<file path="config.mk">
export PLATFORM = ihp-sg13g2
export DESIGN_NAME = i2c_fifo_transmitter
export DESIGN_NICKNAME = d
export VERILOG_FILES = /design/src/rtl/i2c_tx_pkg.sv /design/src/rtl/i2c_fifo_transmitter_quarter_tick.sv /design/src/rtl/i2c_fifo_transmitter.sv
export SDC_FILE = /design/constraint.sdc
export NUM_CORES = 1
export LEC_CHECK = 0
export ABC_CLOCK_PERIOD_IN_PS = 2550
export BUFFER_PORTS_ARGS = -buffer_cell sg13g2_buf_2
export CELL_PAD_IN_SITES_DETAIL_PLACEMENT = 1
export CELL_PAD_IN_SITES_GLOBAL_PLACEMENT = 2
export CORE_MARGIN = 20
export CORE_UTILIZATION = 35
export CTS_BUF_LIST = sg13g2_buf_8
export DETAILED_ROUTE_END_ITERATION = 8
export PLACE_DENSITY_LB_ADDON = 0.1
export SETUP_SLACK_MARGIN = 0.15
export SYNTH_ARGS = -nofsm -noshare
export SYNTH_HDL_FRONTEND = slang
export SYNTH_SLANG_ARGS = --single-unit
</file>
<file path="constraint.sdc">
create_clock -name read_clk -period 2.55 [get_ports read_clk]
set_input_delay 0 -clock read_clk [delete_from_list [all_inputs] [get_ports read_clk]]
set_output_delay 0 -clock read_clk [all_outputs]
set_load 0.01 [all_outputs]
</file>
<file path="src/rtl/i2c_tx_pkg.sv">
// Purpose: shared types and constants for the I2C FIFO transmit engine.
// Contents: FSM state enum, per-state quarter counts, bits per byte and
//           a helper returning the index of each state's final quarter.
package i2c_tx_pkg;

    typedef enum logic [2:0] {
        IDLE  = 3'd0,
        START = 3'd1,
        BIT   = 3'd2,
        ACK   = 3'd3,
        STOP  = 3'd4
    } state_t;

    localparam int unsigned Q_START       = 2;
    localparam int unsigned Q_BIT         = 4;
    localparam int unsigned Q_ACK         = 4;
    localparam int unsigned Q_STOP        = 3;
    localparam int unsigned BITS_PER_BYTE = 8;

    // Quarter index on which a state ends; IDLE has no quarters.
    function automatic logic [1:0] last_quarter(input state_t s);
        logic [1:0] lq;
        lq = 2'd0;
        case (s)
            START:   lq = 2'(Q_START - 1);
            BIT:     lq = 2'(Q_BIT - 1);
            ACK:     lq = 2'(Q_ACK - 1);
            STOP:    lq = 2'(Q_STOP - 1);
            default: lq = 2'd0;
        endcase
        return lq;
    endfunction

endpackage

</file>
<file path="src/rtl/i2c_fifo_transmitter_quarter_tick.sv">
// Purpose: divides the clock into SCL quarter periods; tick_o pulses on the
//          last cycle of each quarter. Latency: tick after CLK_DIV running cycles.
// Ports: clk_i/rst_i, run_i (clears counter when low), hold_i (freezes counter), tick_o.
module i2c_quarter_tick #(
    parameter int unsigned CLK_DIV = 4
) (
    input  logic clk_i,
    input  logic rst_i,
    input  logic run_i,
    input  logic hold_i,
    output logic tick_o
);

    localparam int unsigned CW = (CLK_DIV > 1) ? $clog2(CLK_DIV) : 1;

    logic [CW-1:0] cnt_q, cnt_d;

    assign tick_o = run_i && !hold_i && (cnt_q == CW'(CLK_DIV - 1));

    always_comb begin
        cnt_d = cnt_q;
        if (!run_i) begin
            cnt_d = '0;
        end else if (!hold_i) begin
            cnt_d = tick_o ? '0 : cnt_q + 1'b1;
        end
    end

    always_ff @(posedge clk_i or posedge rst_i) begin
        if (rst_i) cnt_q <= '0;
        else       cnt_q <= cnt_d;
    end

endmodule

</file>
<file path="src/rtl/i2c_fifo_transmitter.sv">
// Purpose: I2C master transmit engine draining a TX FIFO: START, MSB-first bytes,
//          ACK sampling, STOP on drain/disable/NACK. All outputs registered.
// Ports: read_clk/read_reset, FIFO read side (read_data/read_empty/read_increment),
//        open-drain sda/scl in/out, status busy/byte_done/nack, nack_clear.
// Option: I2C_TX_STRETCH_EN enables slave clock stretching via scl_in.
module i2c_fifo_transmitter
    import i2c_tx_pkg::*;
#(
    parameter int unsigned data_size = 8,   // must equal BITS_PER_BYTE
    parameter int unsigned clk_div   = 4    // cycles per SCL quarter, >= 2
) (
    input  logic                 read_clk,
    input  logic                 read_reset,
    input  logic                 enable,
    input  logic [data_size-1:0] read_data,
    input  logic                 read_empty,
    output logic                 read_increment,
    input  logic                 sda_in,
    input  logic                 scl_in,
    output logic                 sda_out,
    output logic                 scl_out,
    output logic                 busy,
    output logic                 byte_done,
    output logic                 nack,
    input  logic                 nack_clear
);

    state_t                 state_q, state_d;
    logic [1:0]             q_q, q_d;
    logic [data_size-1:0]   shift_q, shift_d;
    logic [2:0]             bit_q, bit_d;
    logic                   ack_q, ack_d;      // sampled SDA in ACK slot, 1 = NACK
    logic                   nack_q, nack_d;
    logic                   nack_set;
    logic                   sda_q, sda_d;
    logic                   scl_q, scl_d;
    logic                   pop_q, pop_d;
    logic                   done_q, done_d;
    logic                   busy_q, busy_d;
    logic                   tick;
    logic                   hold;
    logic                   last;

`ifdef I2C_TX_STRETCH_EN
    // A released SCL still read low means the slave is stretching the clock.
    assign hold = scl_q && !scl_in;
`else
    assign hold = 1'b0;
    logic unused_scl_in;
    assign unused_scl_in = scl_in;
`endif

    i2c_quarter_tick #(
        .CLK_DIV (clk_div)
    ) u_tick (
        .clk_i   (read_clk),
        .rst_i   (read_reset),
        .run_i   (state_q != IDLE),
        .hold_i  (hold),
        .tick_o  (tick)
    );

    assign last = tick && (q_q == last_quarter(state_q));

    // Next-state logic.
    always_comb begin
        state_d  = state_q;
        q_d      = q_q;
        shift_d  = shift_q;
        bit_d    = bit_q;
        ack_d    = ack_q;
        pop_d    = 1'b0;
        done_d   = 1'b0;
        nack_set = 1'b0;

        if (tick) begin
            q_d = last ? 2'd0 : q_q + 2'd1;
        end

        case (state_q)
            IDLE: begin
                q_d = 2'd0;
                if (enable && !read_empty && !nack_q) begin
                    shift_d = read_data;
                    pop_d   = 1'b1;
                    state_d = START;
                end
            end
            START: begin
                if (last) begin
                    bit_d   = 3'd0;
                    state_d = BIT;
                end
            end
            BIT: begin
                if (last) begin
                    shift_d = {shift_q[data_size-2:0], 1'b0};
                    bit_d   = bit_q + 3'd1;   // wraps 7->0 as the byte ends
                    if (bit_q == 3'(BITS_PER_BYTE - 1)) state_d = ACK;
                end
            end
            ACK: begin
                if (tick && q_q == 2'd2) ack_d = sda_in;
                if (last) begin
                    done_d = 1'b1;
                    if (!ack_q && enable && !read_empty) begin
                        shift_d = read_data;
                        pop_d   = 1'b1;
                        state_d = BIT;
                    end else begin
                        nack_set = ack_q;
                        state_d  = STOP;
                    end
                end
            end
            STOP: begin
                if (last) state_d = IDLE;
            end
            default: state_d = IDLE;
        endcase
    end

    // A NACK arriving together with a clear request takes priority.
    assign nack_d = nack_set ? 1'b1 : (nack_clear ? 1'b0 : nack_q);

    // Line levels decoded from the next state so they change with the state register.
    always_comb begin
        sda_d  = 1'b1;
        scl_d  = 1'b1;
        busy_d = (state_d != IDLE);
        case (state_d)
            START: begin
                sda_d = 1'b0;
                scl_d = (q_d == 2'd0);
            end
            BIT: begin
                sda_d = shift_d[data_size-1];
                scl_d = (q_d == 2'd1) || (q_d == 2'd2);
            end
            ACK: begin
                scl_d = (q_d == 2'd1) || (q_d == 2'd2);
            end
            STOP: begin
                sda_d = (q_d == 2'd2);
                scl_d = (q_d != 2'd0);
            end
            default: begin
                sda_d = 1'b1;
                scl_d = 1'b1;
            end
        endcase
    end

    always_ff @(posedge read_clk or posedge read_reset) begin
        if (read_reset) begin
            state_q <= IDLE;
            q_q     <= 2'd0;
            shift_q <= '0;
            bit_q   <= 3'd0;
            ack_q   <= 1'b0;
            nack_q  <= 1'b0;
            sda_q   <= 1'b1;
            scl_q   <= 1'b1;
            pop_q   <= 1'b0;
            done_q  <= 1'b0;
            busy_q  <= 1'b0;
        end else begin
            state_q <= state_d;
            q_q     <= q_d;
            shift_q <= shift_d;
            bit_q   <= bit_d;
            ack_q   <= ack_d;
            nack_q  <= nack_d;
            sda_q   <= sda_d;
            scl_q   <= scl_d;
            pop_q   <= pop_d;
            done_q  <= done_d;
            busy_q  <= busy_d;
        end
    end

    assign sda_out        = sda_q;
    assign scl_out        = scl_q;
    assign read_increment = pop_q;
    assign byte_done      = done_q;
    assign busy           = busy_q;
    assign nack           = nack_q;

endmodule
</file>
# Yosys cells after proc, flatten, opt, wreduce, memory -nomap -nowiden
# Cells that the tools add are included.
# Widths: inputs -> output; s select.
[word_totals]
out_inout_bits = 6
regBits = 25
elab_cells = 94
inputBits = 15
[classes]
n_eq_ne = 19
addsub = 3
muxes = 35
reduce_logical = 24
[op_table]
columns = ["operator", "n"]
rows = [
  ["$mux 8", 4],
  ["$mux 3", 9],
  ["$pmux 8 s3", 1],
  ["$pmux 3 s5", 1],
  ["$eq 3x2->1 const B", 4],
  ["$mux 1", 10],
  ["$mux 2", 5],
  ["$ne 2x2->1 const B", 5],
  ["$eq 3x3->1 const B", 3],
  ["$reduce_bool 3->1", 3],
  ["$logic_and 1x1->1", 7],
  ["$eq 2x2->1 const B", 3],
  ["$eq 3x1->1 const B", 2],
  ["$pmux 1 s3", 2],
  ["$pmux 2 s3", 1],
  ["$pmux 3 s2", 1],
  ["$reduce_bool 2->1", 3],
  ["$reduce_and 5->1", 1],
  ["$add 2x1->2 const B", 2],
  ["$reduce_or 2->1", 2],
  ["$add 3x1->3 const B", 1],
  ["$logic_not 1->1", 3],
  ["$logic_not 3->1", 1],
  ["$reduce_and 3->1", 1],
  ["6 further kinds", 6],
]

# Longest topological paths before layout
# Gate-level depths: netlist of the first run.
[depth]
ltp_word = 11
depth_mapped = 8
ltp_nobuf = 6

# By module
# From an unflattened synthesis of the first run, not the netlist that was laid out.
[unflattened]
cells_unflattened = 175
hier_area_um2 = 2723.0
[modules_own_cells]
columns = ["mod", "n_inst", "seq_area_each_um2", "area_per_inst_um2", "cells_each"]
rows = [
  ["i2c_fifo_transmitter", 1, 1126.7, 2537.9, 164],
  ["i2c_quarter_tick", 1, 98.0, 185.1, 11],
]

# Worst setup path before layout of the first run
# OpenSTA, ideal clock, no wires.
[synth_path]
path_type = "reg2reg"
start = "register u_tick.cnt_q[0]"
end = "register scl_q (netlist: scl_out)"
stages_incl_launch_ff = 8
period_less_slack_ns = 1.259
setup_time_ns = 0.120
slack_ns = 1.291
path_buffers = 1
arrival_ns = 1.139
t_required_ns = 2.430
cell_sequence = "dfrbpq_1 > nand3_1 > buf_4 > nor4_2 > a221oi_1 > and2_1 > nand2_2 > and4_1"
[synth_via]
elab_chain_len = 9
elab_cells_between_ends = 22
cone_classes = "7 x eq/ne; 9 x mux; 6 x reduce/logical"
[synth_lines]
columns = ["item", "line", "source"]
rows = [
  ["from (decl)", "i2c_fifo_transmitter_quarter_tick.sv:16", "logic [CW-1:0] cnt_q, cnt_d;"],
  ["from (signal assigned)", "i2c_fifo_transmitter_quarter_tick.sv:31", "else cnt_q <= cnt_d;"],
  ["$eq 2x2->1 (*)", "i2c_fifo_transmitter_quarter_tick.sv:18", "assign tick_o = run_i && !hold_i && (cnt_q == CW'(CLK_DIV - 1));"],
  ["$logic_and 1x1->1 (*)", "i2c_fifo_transmitter_quarter_tick.sv:18", ""],
  ["parallel branches: the longest is 6 deep, another holds $pmux 3 s5", "n/a", ""],
  ["$pmux 1 s3 (*)", "i2c_fifo_transmitter.sv:131", "case (state_d)"],
  ["to (signal assigned)", "i2c_fifo_transmitter.sv:175", "scl_q <= scl_d;"],
  ["to (decl)", "i2c_fifo_transmitter.sv:36", "logic scl_q, scl_d;"],
]
# Every way passes the cells marked *.
# A chain may end at the register's enable or synchronous reset.

# Final worst setup path of the first run
[layout_path]
start = "register u_tick.cnt_q[0]"
end = "register sda_q (netlist: sda_out)"
[layout_via]
elab_chain_len = 8
elab_cells_between_ends = 19
cone_classes = "5 x eq/ne; 12 x mux; 2 x reduce/logical"
[layout_lines]
columns = ["item", "line", "source"]
rows = [
  ["$eq 2x2->1 (*)", "i2c_fifo_transmitter_quarter_tick.sv:18", ""],
  ["$logic_and 1x1->1 (*)", "i2c_fifo_transmitter_quarter_tick.sv:18", ""],
  ["parallel branches: the longest is 5 deep, another holds $pmux 3 s5", "n/a", ""],
  ["$pmux 1 s3 (*)", "i2c_fifo_transmitter.sv:131", ""],
  ["to (signal assigned)", "i2c_fifo_transmitter.sv:162", "sda_q <= 1'b1;"],
  ["to (signal assigned)", "i2c_fifo_transmitter.sv:174", "sda_q <= sda_d;"],
  ["to (decl)", "i2c_fifo_transmitter.sv:35", "logic sda_q, sda_d;"],
]
# Every way passes the cells marked *. The select of a mux whose other input is x is not followed.

==> summary.txt, run 1 <==
run status -> completed
dominant combinational cell family by area after synthesis -> simple AND/OR/NAND/NOR gates
DR WL Metal4 -> 34 um
share of the synthesized area in the top cell type -> 0.521
half-perimeter wire length after detailed placement -> 3540 um
antenna diode count -> 0
number of max-fanout violations in the final report -> 0
leading cell types by total area after synthesis -> dfrbpq_1, nand2_1, a22oi_1, inv_1, nor2_1
crit path DAT -> 1710 ps
Post-CTS Hold Fix Bufs -> 0
Register-to-Register Path Depth -> 7
Switching Power -> 0.000348 W
routed vias -> 1089
Crit Path Category -> flip-flop to flip-flop
number of gates resized after CTS -> 0
overflow left after global routing -> 0
syn avg cell area -> 16.0 sq um
Final period util -> 0.667
number of rows created at floorplan -> 20
sequential cell area -> 1220 sq um
cell leakage power -> 210 nW
share of the synthesized area in compound gates (AO/OA/AOI/OAI) -> 0.149
Max transition margin -> 0.837
Iteration-0 DRC Markers -> 58
overall track demand over capacity in global routing -> 0.0474
effective utilization at floorplan -> 0.381
number of global-route vias before repair -> 1178
clock tree from TritonCTS -> done
Yosys cell types -> 30
CP Launch Type -> flip-flop
minimum clock period -> 1700 ps
root buffer selected by CTS -> buf_8
synth cell count leaders -> dfrbpq_1, nand2_1, inv_1
reg2reg end -> sda_out
initial antenna violation count -> 0
startpoint of the most critical register-to-register path -> u_tick.cnt_q[0]
crit-path max FO -> 8
worst setup slack for register-to-register paths -> 850 ps
power per cell area -> 512 nW/um^2
placer's final routability congestion estimate -> 0.463
# DRC -> 0
Syn Nets -> 162
Port Buffer Count -> 19
placement-stage worst setup slack -> 846 ps
classification of the worst-slack hold path -> input pin to flip-flop
depth of the worst hold-timing path -> 3
cell area after synthesis -> 2350 sq um
Post-CTS Setup Bufs -> 0
xor and xnor area share after synthesis -> 0.0123
net count of the finished layout -> 190
switching share of total power -> 0.257
Sink Count -> 25
clock network fraction of design power -> 0.186
Die Area -> 14900 sq um
Metal3 routed wirelength -> 1890 um
post-DR vias/cell -> 6.19
VDD IR max -> 2.69 mV
max capacitance violation total -> 0
Gate Count Post-Synth -> 147
cell with the most instances after synthesis -> dfrbpq_1
hold violation total from the final report -> 0
sequential fraction of the synthesis area -> 0.521
Placeable Area -> 6170 sq um
ys flop type -> dfrbpq_1
Warnings, synthesis -> 1
end point of the most critical hold path -> ack_q
ports placed on the boundary -> 21
capturing element type of the critical path -> flip-flop
first-pass GRT wire length -> 7670 um
synthesis-to-layout area growth -> 12.6%
CTS H-tree lvls -> 2
worst endpoint required time -> 2560 ps
sequential fraction of design power -> 0.585
Metal2 Wirelength -> 2680 um
horizontal die dimension -> 122 um
vertical extent of the die -> 122 um
well tap count -> 0
origin of the worst min-delay path -> sda_in
clock insertion delay at the later pin of the skew report -> 140 ps
share of synthesized cell area in and, or, nand and nor gates -> 0.254
remaining antenna violation count -> 0
Worst Skew -> 2.25 ps
largest net degree at the start of global routing -> 9
internal power contribution -> 0.00101 W
multi-input logic area -> 980 sq um
routed wire length per instance -> 26.2 um
Routed Wire Length -> 4610 um
post-CTS clock slew at the launch and capture registers of the worst setup and hold paths -> 30 ps
portion of total power attributed to combinational logic -> 0.230
largest area contributor in the synthesized netlist -> dfrbpq_1
Max Slew Vio Count -> 0
minimum setup slack in the final design -> 850 ps
multiplexer share of the synthesized area -> 0
number of synthesized register bits -> 25
transition time at the pin with the least slew margin -> 409 ps
Final Hold Slack -> 19.3 ps
highest metal layer used by the detailed router -> Metal4
share of layout cells above drive strength 1 -> 0.170
RSZ-0062 raised after global routing -> false
Inserted Clock Buffers -> 5
Setup TNS -> 0 ps
highest attainable clock frequency -> 0.588 GHz
endpoints failing setup -> 0
maximum clock path buffer count -> 2
Setup crit start -> u_tick.cnt_q[0]
layout filler cell count -> 457
number of detailed-routing iterations run before antenna repair -> 4
==> power groups by stage <==
stage	Sequential, W	Combinational, W	Clock (W)
6_report	0.000793	0.000311	0.000252
5_1_grt	0.000806	0.000358	0.000275
4_1_cts	0.000793	0.000317	0.000259
3_5_place_dp	0.000798	0.000314	0
3_3_place_gp	0.000793	0.000306	0
2_1_floorplan	0.000779	0.000236	0
==> logic make-up (layout without fill, tap and decap cells) <==
group,Yosys count,count (layout)
AO/OA/AOI/OAI,33,33
XOR/XNOR,2,2
buffers and inverters,21,50
AND/OR/NAND/NOR,66,66
flip-flops,25,25
==> worst max path at each step <==
| stage | to | slack (ps) | cells past startpoint |
|---|---|---|---|
| after floorplan | scl_out | 1290 | 7 |
| after global placement | sda_out | 930 | 7 |
| after detailed placement | sda_out | 850 | 7 |
| after CTS | sda_out | 830 | 7 |
| after global routing | sda_out | 680 | 7 |
| final | sda_out | 850 | 7 |
==> state kept, by name, summed over array words and instances, names as in the netlist <==
| signal | count |
|---|---|
| shift_q | 8 |
| bit_q | 3 |
| state_q | 3 |
| q_q | 2 |
| u_tick.cnt_q | 2 |
| ack_q | 1 |
| busy | 1 |
| byte_done | 1 |
| nack | 1 |
| read_increment | 1 |
| scl_out | 1 |
| sda_out | 1 |
==> area by class of cell <==
cell class,instances,share of cell area
sequential,25,0.462
multi-input combinational,101,0.370
timing repair buffer,26,0.0842
clock buffer,5,0.0445
inverter,16,0.0335
clock inverter,3,0.00616
==> metal layers <==
metal,track usage,vias to the layer above
Metal1,-,580
Metal2,0.124,498
Metal3,0.0717,11
Metal4,0,0
Metal5,0,-
==> metrics by stage <==
step / std cells / instance area (sq um) / power [W] / utilization
after floorplan: 147 / 2350 / 0.00102 / -
after global placement: 168 / 2520 / 0.00110 / 0.408
after detailed placement: 168 / 2520 / 0.00111 / 0.408
after CTS: 176 / 2650 / 0.00137 / 0.430
after global routing: 176 / 2650 / 0.00144 / 0.430
final: 176 / 2650 / 0.00136 / 0.430
==> cell usage in the layout (no fill, tap or decap), types with 2 or more instances in the layout <==
master and count:
o21ai_1 7, a21oi_1 7, nor2_1 9, buf_2 19, nand3b_1 2, a22oi_1 12
a21o_1 4, and4_1 2, nand2b_1 5, nor2b_1 2, nand2_1 22, dfrbpq_1 25
a221oi_1 3, inv_1 18, and2_1 2, nor3_1 4, buf_8 5, nand2_2 2
buf_1 7, or2_1 4, nand3_1 6
==> worst max-delay path, cell delays in order (launching register included) <==
cell and delay (ps):
dfrbpq_1 250, nand3_1 360, nor3_2 310, a21o_1 190, buf_1 170, a22oi_1 120, nand4_1 70, nand3_1 90
(Power assumes the default switching activity.)
==> run 2, diff against run 1 <==
--- a/config.mk
+++ b/config.mk
@@ -5,12 +5,12 @@
 export SDC_FILE = /design/constraint.sdc
 export NUM_CORES = 1
 export LEC_CHECK = 0
-export ABC_CLOCK_PERIOD_IN_PS = 2550
+export ABC_CLOCK_PERIOD_IN_PS = 1400
 export BUFFER_PORTS_ARGS = -buffer_cell sg13g2_buf_2
 export CELL_PAD_IN_SITES_DETAIL_PLACEMENT = 1
 export CELL_PAD_IN_SITES_GLOBAL_PLACEMENT = 2
 export CORE_MARGIN = 20
-export CORE_UTILIZATION = 35
+export CORE_UTILIZATION = 34
 export CTS_BUF_LIST = sg13g2_buf_8
 export DETAILED_ROUTE_END_ITERATION = 8
 export PLACE_DENSITY_LB_ADDON = 0.1
==> constraint.sdc (replaced) <==
create_clock -name read_clk -period 1.4 [get_ports read_clk]
set_input_delay 0 -clock read_clk [delete_from_list [all_inputs] [get_ports read_clk]]
set_output_delay 0 -clock read_clk [all_outputs]
set_load 0.01 [all_outputs]
==> run 2 against run 1 <==
Compared with the run above:
- global-route usage shrank 0.22 points
- clock skew rose by 1.7 ps
- flip-flop and latch count did not move
- first-iteration DRC count grew 21%
- setup slack worse by 640 ps
- largest cell class unchanged
- critical path type unchanged
- total power increased by 90%
==> summary.txt, run 2 (synthesis gave the netlist of run 1 again) <==
classification of the worst-slack hold path -> input pin to flip-flop
CP Launch Type -> flip-flop
Port Buffer Count -> 19 (unchanged)
power per cell area -> 914 nW/um^2 (+79%)
Routed Wire Length -> 4830 um (+4.7%)
horizontal die dimension -> 123 um (+0.98%)
cell leakage power -> 227 nW (+7.7%)
Max transition margin -> 0.914 (+0.0768)
post-CTS clock slew at the launch and capture registers of the worst setup and hold paths -> 30 ps (about the same)
Switching Power -> 0.000668 W (+92%)
Crit path max-delay family -> simple AND/OR/NAND/NOR gates
maximum clock path buffer count -> 2 (unchanged)
depth of the worst hold-timing path -> 3 (unchanged)
Inserted Clock Buffers -> 5 (unchanged)
Setup TNS -> 0 ps (unchanged)
remaining antenna violation count -> 0 (unchanged)
sequential fraction of design power -> 0.557 (-0.028)
synthesis-to-layout area growth -> 19.7%
share of layout cells above drive strength 1 -> 0.216 (+0.0460)
routed wire length per instance -> 24.9 um (-5.0%)
first-pass GRT wire length -> 7700 um (+0.47%)
overall track demand over capacity in global routing -> 0.0452 (-0.00221)
endpoints failing setup -> 0 (unchanged)
Register-to-Register Path Depth -> 8 (+1)
maximum cell stage delay along the critical path -> 210 ps (-150 ps)
Final Hold Slack -> 23.1 ps (+3.82 ps)
vertical extent of the die -> 123 um (+0.98%)
antenna diode count -> 0 (unchanged)
clock tree from TritonCTS -> done
total buffers and inverters traversed by the critical path -> 2 (+1)
run status -> completed
hold violation total from the final report -> 0 (unchanged)
highest-count cells in the layout ignoring fill and taps -> buf_2, dfrbpq_1, nand2_1, inv_1, buf_1
highest attainable clock frequency -> 0.839 GHz (+43%)
number of max-fanout violations in the final report -> 0 (unchanged)
PnR Total Power -> 0.00258 W (+90%)
switching share of total power -> 0.259 (+0.00253)
cell area after layout -> 2820 sq um (+6.3%)
crit-path max FO -> 8 (unchanged)
initial antenna violation count -> 0 (unchanged)
final standard cell utilization of the core -> 0.430 (about the same)
overflow left after global routing -> 0 (unchanged)
ports placed on the boundary -> 21 (unchanged)
transition time at the pin with the least slew margin -> 217 ps (-193 ps)
post-DR vias/cell -> 5.88 (-5.0%)
Crit Path Category -> flip-flop to flip-flop
max capacitance violation total -> 0 (unchanged)
Worst Skew -> 3.93 ps (+1.67 ps)
cell breakdown of the critical path -> nand3_1, buf_4, a21o_1, a221oi_1, and2_1, buf_1, nand2_2, and4_1
placer's final routability congestion estimate -> 0.480 (+3.7%)
largest registers in the final layout -> shift_q: 8 flops, bit_q: 3 flops, state_q: 3 flops
net count of the finished layout -> 208 (+9.5%)
largest net degree at the start of global routing -> 9 (unchanged)
Max Slew Vio Count -> 0 (unchanged)
RSZ-0062 raised after global routing -> true
slowest stage cell, crit path -> dfrbpq_1
worst endpoint required time -> 1430 ps (-1130 ps)
root buffer selected by CTS -> buf_8
clock network fraction of design power -> 0.179 (-0.007)
most frequent standard cell in the layout excluding fill and tap cells -> buf_2
crit path DAT -> 1220 ps (-490 ps)
portion of total power attributed to combinational logic -> 0.265 (+0.035)
routed vias -> 1140 (+4.7%)
DP Area -> 2600 sq um (+3.3%)
max FFs per register -> 8 (unchanged)
# DRC -> 0 (unchanged)
Iteration-0 DRC Markers -> 70 (+21%)
well tap count -> 0 (unchanged)
half-perimeter wire length after detailed placement -> 3660 um (+3.3%)
worst setup slack for register-to-register paths -> 210 ps (-640 ps)
minimum clock period -> 1190 ps (-508 ps)
Sink Count -> 25 (unchanged)
number of detailed-routing iterations run before antenna repair -> 4 (unchanged)
number of global-route vias before repair -> 1195 (+1.4%)
clock insertion delay at the later pin of the skew report -> 140 ps (about the same)
Final period util -> 0.851 (+0.185)
register name with the most flops -> shift_q
effective utilization at floorplan -> 0.359 (-0.0224)
layout filler cell count -> 476 (+4.2%)
Worst path depth -> 8 (+1)
Die Area -> 15200 sq um (+2.0%)
VDD IR max -> 4.41 mV (+64%)
CTS H-tree lvls -> 2 (unchanged)
capturing element type of the critical path -> flip-flop
number of rows created at floorplan -> 21 (+5.0%)
internal power contribution -> 0.00191 W (+89%)
Placeable Area -> 6550 sq um (+6.2%)
==> run 2: cell count changes in the layout (fill, tap and decap cells not counted), sizes merged <==
cell / change
buf: +18
==> run 2: path summary, 6_finish.rpt <==
| check | startpoint | to |
|---|---|---|
| setup / recovery | u_tick.cnt_q[1] | scl_out |
| min in group asynchronous | read_reset | shift_q[0] |
| hold / removal | sda_in | ack_q |
| hold reg to reg | shift_q[2] | shift_q[3] |
| setup reg to reg | u_tick.cnt_q[1] | scl_out |
| max in group asynchronous | read_reset | q_q[1] |
==> run 2: metal layers <==
layer / GRT usage / wire length (um)
Metal2: 0.124 / 2840
Metal3: 0.0646 / 1870
Metal4: 0 / 120
Metal5: 0 / 0
==> run 2: cell type report <==
| class | instances | area [sq um] | share of cell area |
|---|---|---|---|
| Clock buffer | 5 | 118 | 0.0419 |
| Clock inverter | 3 | 16.3 | 0.00580 |
| Inverter | 16 | 92.5 | 0.0328 |
| Multi-Input combinational cell | 101 | 987 | 0.350 |
| Sequential cell | 25 | 1230 | 0.436 |
| Timing Repair Buffer | 44 | 376 | 0.133 |
==> run 2: worst min-delay path, stage by stage <==
cell and delay, ps:
buf_2 60, nand2_1 30, o21ai_1 40
==> run 2: power by group through the flow <==
stage	clock [W]	combinational, W	sequential, W
2_1_floorplan	0	0.000430	0.00142
3_3_place_gp	0	0.000600	0.00143
3_5_place_dp	0	0.000620	0.00144
4_1_cts	0.000473	0.000633	0.00143
5_1_grt	0.000495	0.000774	0.00146
6_report	0.000461	0.000681	0.00143
==> run 2: what timing repair did <==
action,CTS,global route
setup endpoints to repair,3,10
pin swaps,3,4
setup buffers,1,6
endpoints found under the hold margin,0,0
resized for setup,2,9
hold buffers,0,0
gates cloned,0,0
==> run 2: through the flow <==
step	cells	worst slack (ps)
2_1_floorplan	147	169
3_3_place_gp	179	162
3_5_place_dp	179	156
4_1_cts	188	151
5_1_grt	194	105
6_report	194	208
==> run 3, diff against run 2 <==
--- a/config.mk
+++ b/config.mk
@@ -9,7 +9,6 @@
 export BUFFER_PORTS_ARGS = -buffer_cell sg13g2_buf_2
 export CELL_PAD_IN_SITES_DETAIL_PLACEMENT = 1
 export CELL_PAD_IN_SITES_GLOBAL_PLACEMENT = 2
-export CORE_MARGIN = 20
 export CORE_UTILIZATION = 34
 export CTS_BUF_LIST = sg13g2_buf_8
 export DETAILED_ROUTE_END_ITERATION = 8
==> run 3 against run 2 <==
Compared with the run above:
- clock power shrank 3%
- total power grew 1.0%
- combinational power grew 7.0%
- critical path depth is the same
- cell area grew 2.2%
- die area shrank 8.0%
- via count grew 1.5%
- non-clock buffer count grew 5
- maximum frequency grew 2.5%
- sequential power is essentially flat
- largest cell class unchanged
==> summary.txt, run 3 (synthesis gave the netlist of run 1 again) <==
overflow left after global routing -> 0 (unchanged)
minimum clock period -> 1160 ps (-28.6 ps)
cell leakage power -> 220 nW (-2.8%)
Sink Count -> 25 (unchanged)
multi-input logic area -> 989 sq um (+0.18%)
CP most frequent cell -> buf_2
effective utilization at floorplan -> 0.359 (unchanged)
slowest stage cell, crit path -> dfrbpq_1
classification of the worst-slack hold path -> input pin to flip-flop
capturing element type of the critical path -> flip-flop
post-CTS clock slew at the launch and capture registers of the worst setup and hold paths -> 30 ps (about the same)
sequential cell area -> 1230 sq um (+0.15%)
VDD IR max -> 4.26 mV (-3.4%)
Placeable Area -> 6550 sq um (unchanged)
placer's final routability congestion estimate -> 0.451 (-6.1%)
transition time at the pin with the least slew margin -> 232 ps (+14.8 ps)
Crit Path Category -> flip-flop to flip-flop
endpoints failing setup -> 0 (unchanged)
layout filler cell count -> 481 (+1.1%)
overall track demand over capacity in global routing -> 0.0491 (+0.00388)
number of max-fanout violations in the final report -> 0 (unchanged)
Final period util -> 0.831 (-0.0204)
CP Launch Type -> flip-flop
first-pass GRT wire length -> 7680 um (-0.38%)
synthesis-to-layout area growth -> 22.4%
register name with the most flops -> shift_q
run status -> completed
Max transition margin -> 0.908 (-0.00591)
non-filler instance count after layout -> 199 (+2.6%)
Port Buffer Count -> 19 (unchanged)
half-perimeter wire length after detailed placement -> 3590 um (-1.7%)
clock tree from TritonCTS -> done
ports placed on the boundary -> 21 (unchanged)
hold violation total from the final report -> 0 (unchanged)
number of rows created at floorplan -> 21 (unchanged)
highest attainable clock frequency -> 0.860 GHz (+2.5%)
RSZ-0062 raised after global routing -> false
largest net degree at the start of global routing -> 9 (unchanged)
Max Slew Vio Count -> 0 (unchanged)
max capacitance violation total -> 0 (unchanged)
horizontal die dimension -> 118 um (-4.1%)
Setup TNS -> 0 ps (unchanged)
# DRC -> 0 (unchanged)
instance count after placement with tap cells included -> 179 (unchanged)
Worst Skew -> 3.66 ps (-0.268 ps)
Post-CTS Hold Fix Bufs -> 0 (unchanged)
clock insertion delay at the later pin of the skew report -> 140 ps (about the same)
Inserted Clock Buffers -> 5 (unchanged)
worst endpoint required time -> 1420 ps (about the same)
well tap count -> 0 (unchanged)
Iteration-0 DRC Markers -> 122 (+74%)
maximum cell stage delay along the critical path -> 180 ps (-30 ps)
antenna diode count -> 0 (unchanged)
cell breakdown of the critical path -> buf_2, nand3b_1, or2_1, a22oi_1, buf_2, inv_1, nand2_1, and4_1
largest registers in the final layout -> shift_q: 8 flops, bit_q: 3 flops, state_q: 3 flops
net count of the finished layout -> 213 (+2.4%)
Routed Wire Length -> 4820 um (-0.33%)
maximum clock path buffer count -> 2 (unchanged)
total buffers and inverters traversed by the critical path -> 3 (+1)
power per cell area -> 904 nW/um^2 (-1.1%)
highest-count cells in the layout ignoring fill and taps -> buf_2, nand2_1, dfrbpq_1, inv_1, buf_1
crit-path max FO -> 6 (-2)
post-DR vias/cell -> 5.81 (-1.1%)
routed vias -> 1157 (+1.5%)
number of detailed-routing iterations run before antenna repair -> 4 (unchanged)
remaining antenna violation count -> 0 (unchanged)
max FFs per register -> 8 (unchanged)
share of layout cells above drive strength 1 -> 0.236 (+0.0197)
CTS H-tree lvls -> 2 (unchanged)
initial antenna violation count -> 0 (unchanged)
Crit path max-delay family -> simple AND/OR/NAND/NOR gates
Die Area -> 14000 sq um (-8.0%)
vertical extent of the die -> 118 um (-4.1%)
number of global-route vias before repair -> 1216 (+1.8%)
routed wire length per instance -> 24.2 um (-2.8%)
root buffer selected by CTS -> buf_8
most frequent standard cell in the layout excluding fill and tap cells -> buf_2
crit path DAT -> 1190 ps (-30 ps)
run 3: area by class of cell:
class                   count  share of cell area
clock inverters             3             0.00567
clock buffers               5              0.0410
multi-input cells         101               0.343
inverters                  16              0.0309
flip-flops and latches     25               0.427
repair buffers             49               0.152
run 3: metrics by stage:
stage	hold slack (ps)	util	setup slack (ps)	instance area [sq um]	total power, W
2_1_floorplan	95.6	-	169	2350	0.00185
3_3_place_gp	163	0.397	142	2600	0.00203
3_5_place_dp	180	0.397	134	2600	0.00206
4_1_cts	24.6	0.421	160	2760	0.00253
5_1_grt	24.7	0.439	126	2880	0.00276
6_report	28.0	0.439	237	2880	0.00260
run 3: report_power, final:
group	total [W]	internal, W	switching, W
clock	0.000447	0.000270	0.000177
combinational	0.000729	0.000345	0.000384
sequential	0.00143	0.00133	0.000101
total	0.00260	0.00194	0.000661
run 3: layer usage:
metal | wire [um] | vias to the layer above | GRT usage | part of all wire
Metal1 | - | 628 | - | -
Metal2 | 2870 | 520 | 0.133 | 0.60
Metal3 | 1890 | 9 | 0.0709 | 0.39
Metal4 | 63 | 0 | 0 | 0.013
Metal5 | 0 | - | 0 | 0
run 3: worst paths after layout:
check,startpoint,end,slack (ps),cells past startpoint
worst min register to register,shift_q[4],shift_q[5],280,2
min in group asynchronous,read_reset,shift_q[1],210,2
worst max register to register,q_q[0],scl_out,240,8
max in group asynchronous,read_reset,q_q[0],890,3
worst min-delay path,sda_in,ack_q,30,3
worst max-delay path,q_q[0],scl_out,240,8
run 3: worst min-delay path: cells and delay by family:
| family | cells | cell delay, ps |
|---|---|---|
| compound gates | 1 | 50 |
| buf+inv | 1 | 60 |
| simple gates | 1 | 30 |
run 3: what timing repair did:
action	CTS	global route
gates resized for setup	1	14
endpoints found under the setup margin	7	6
pin swaps	1	7
setup buffers	2	10
cloned	0	0
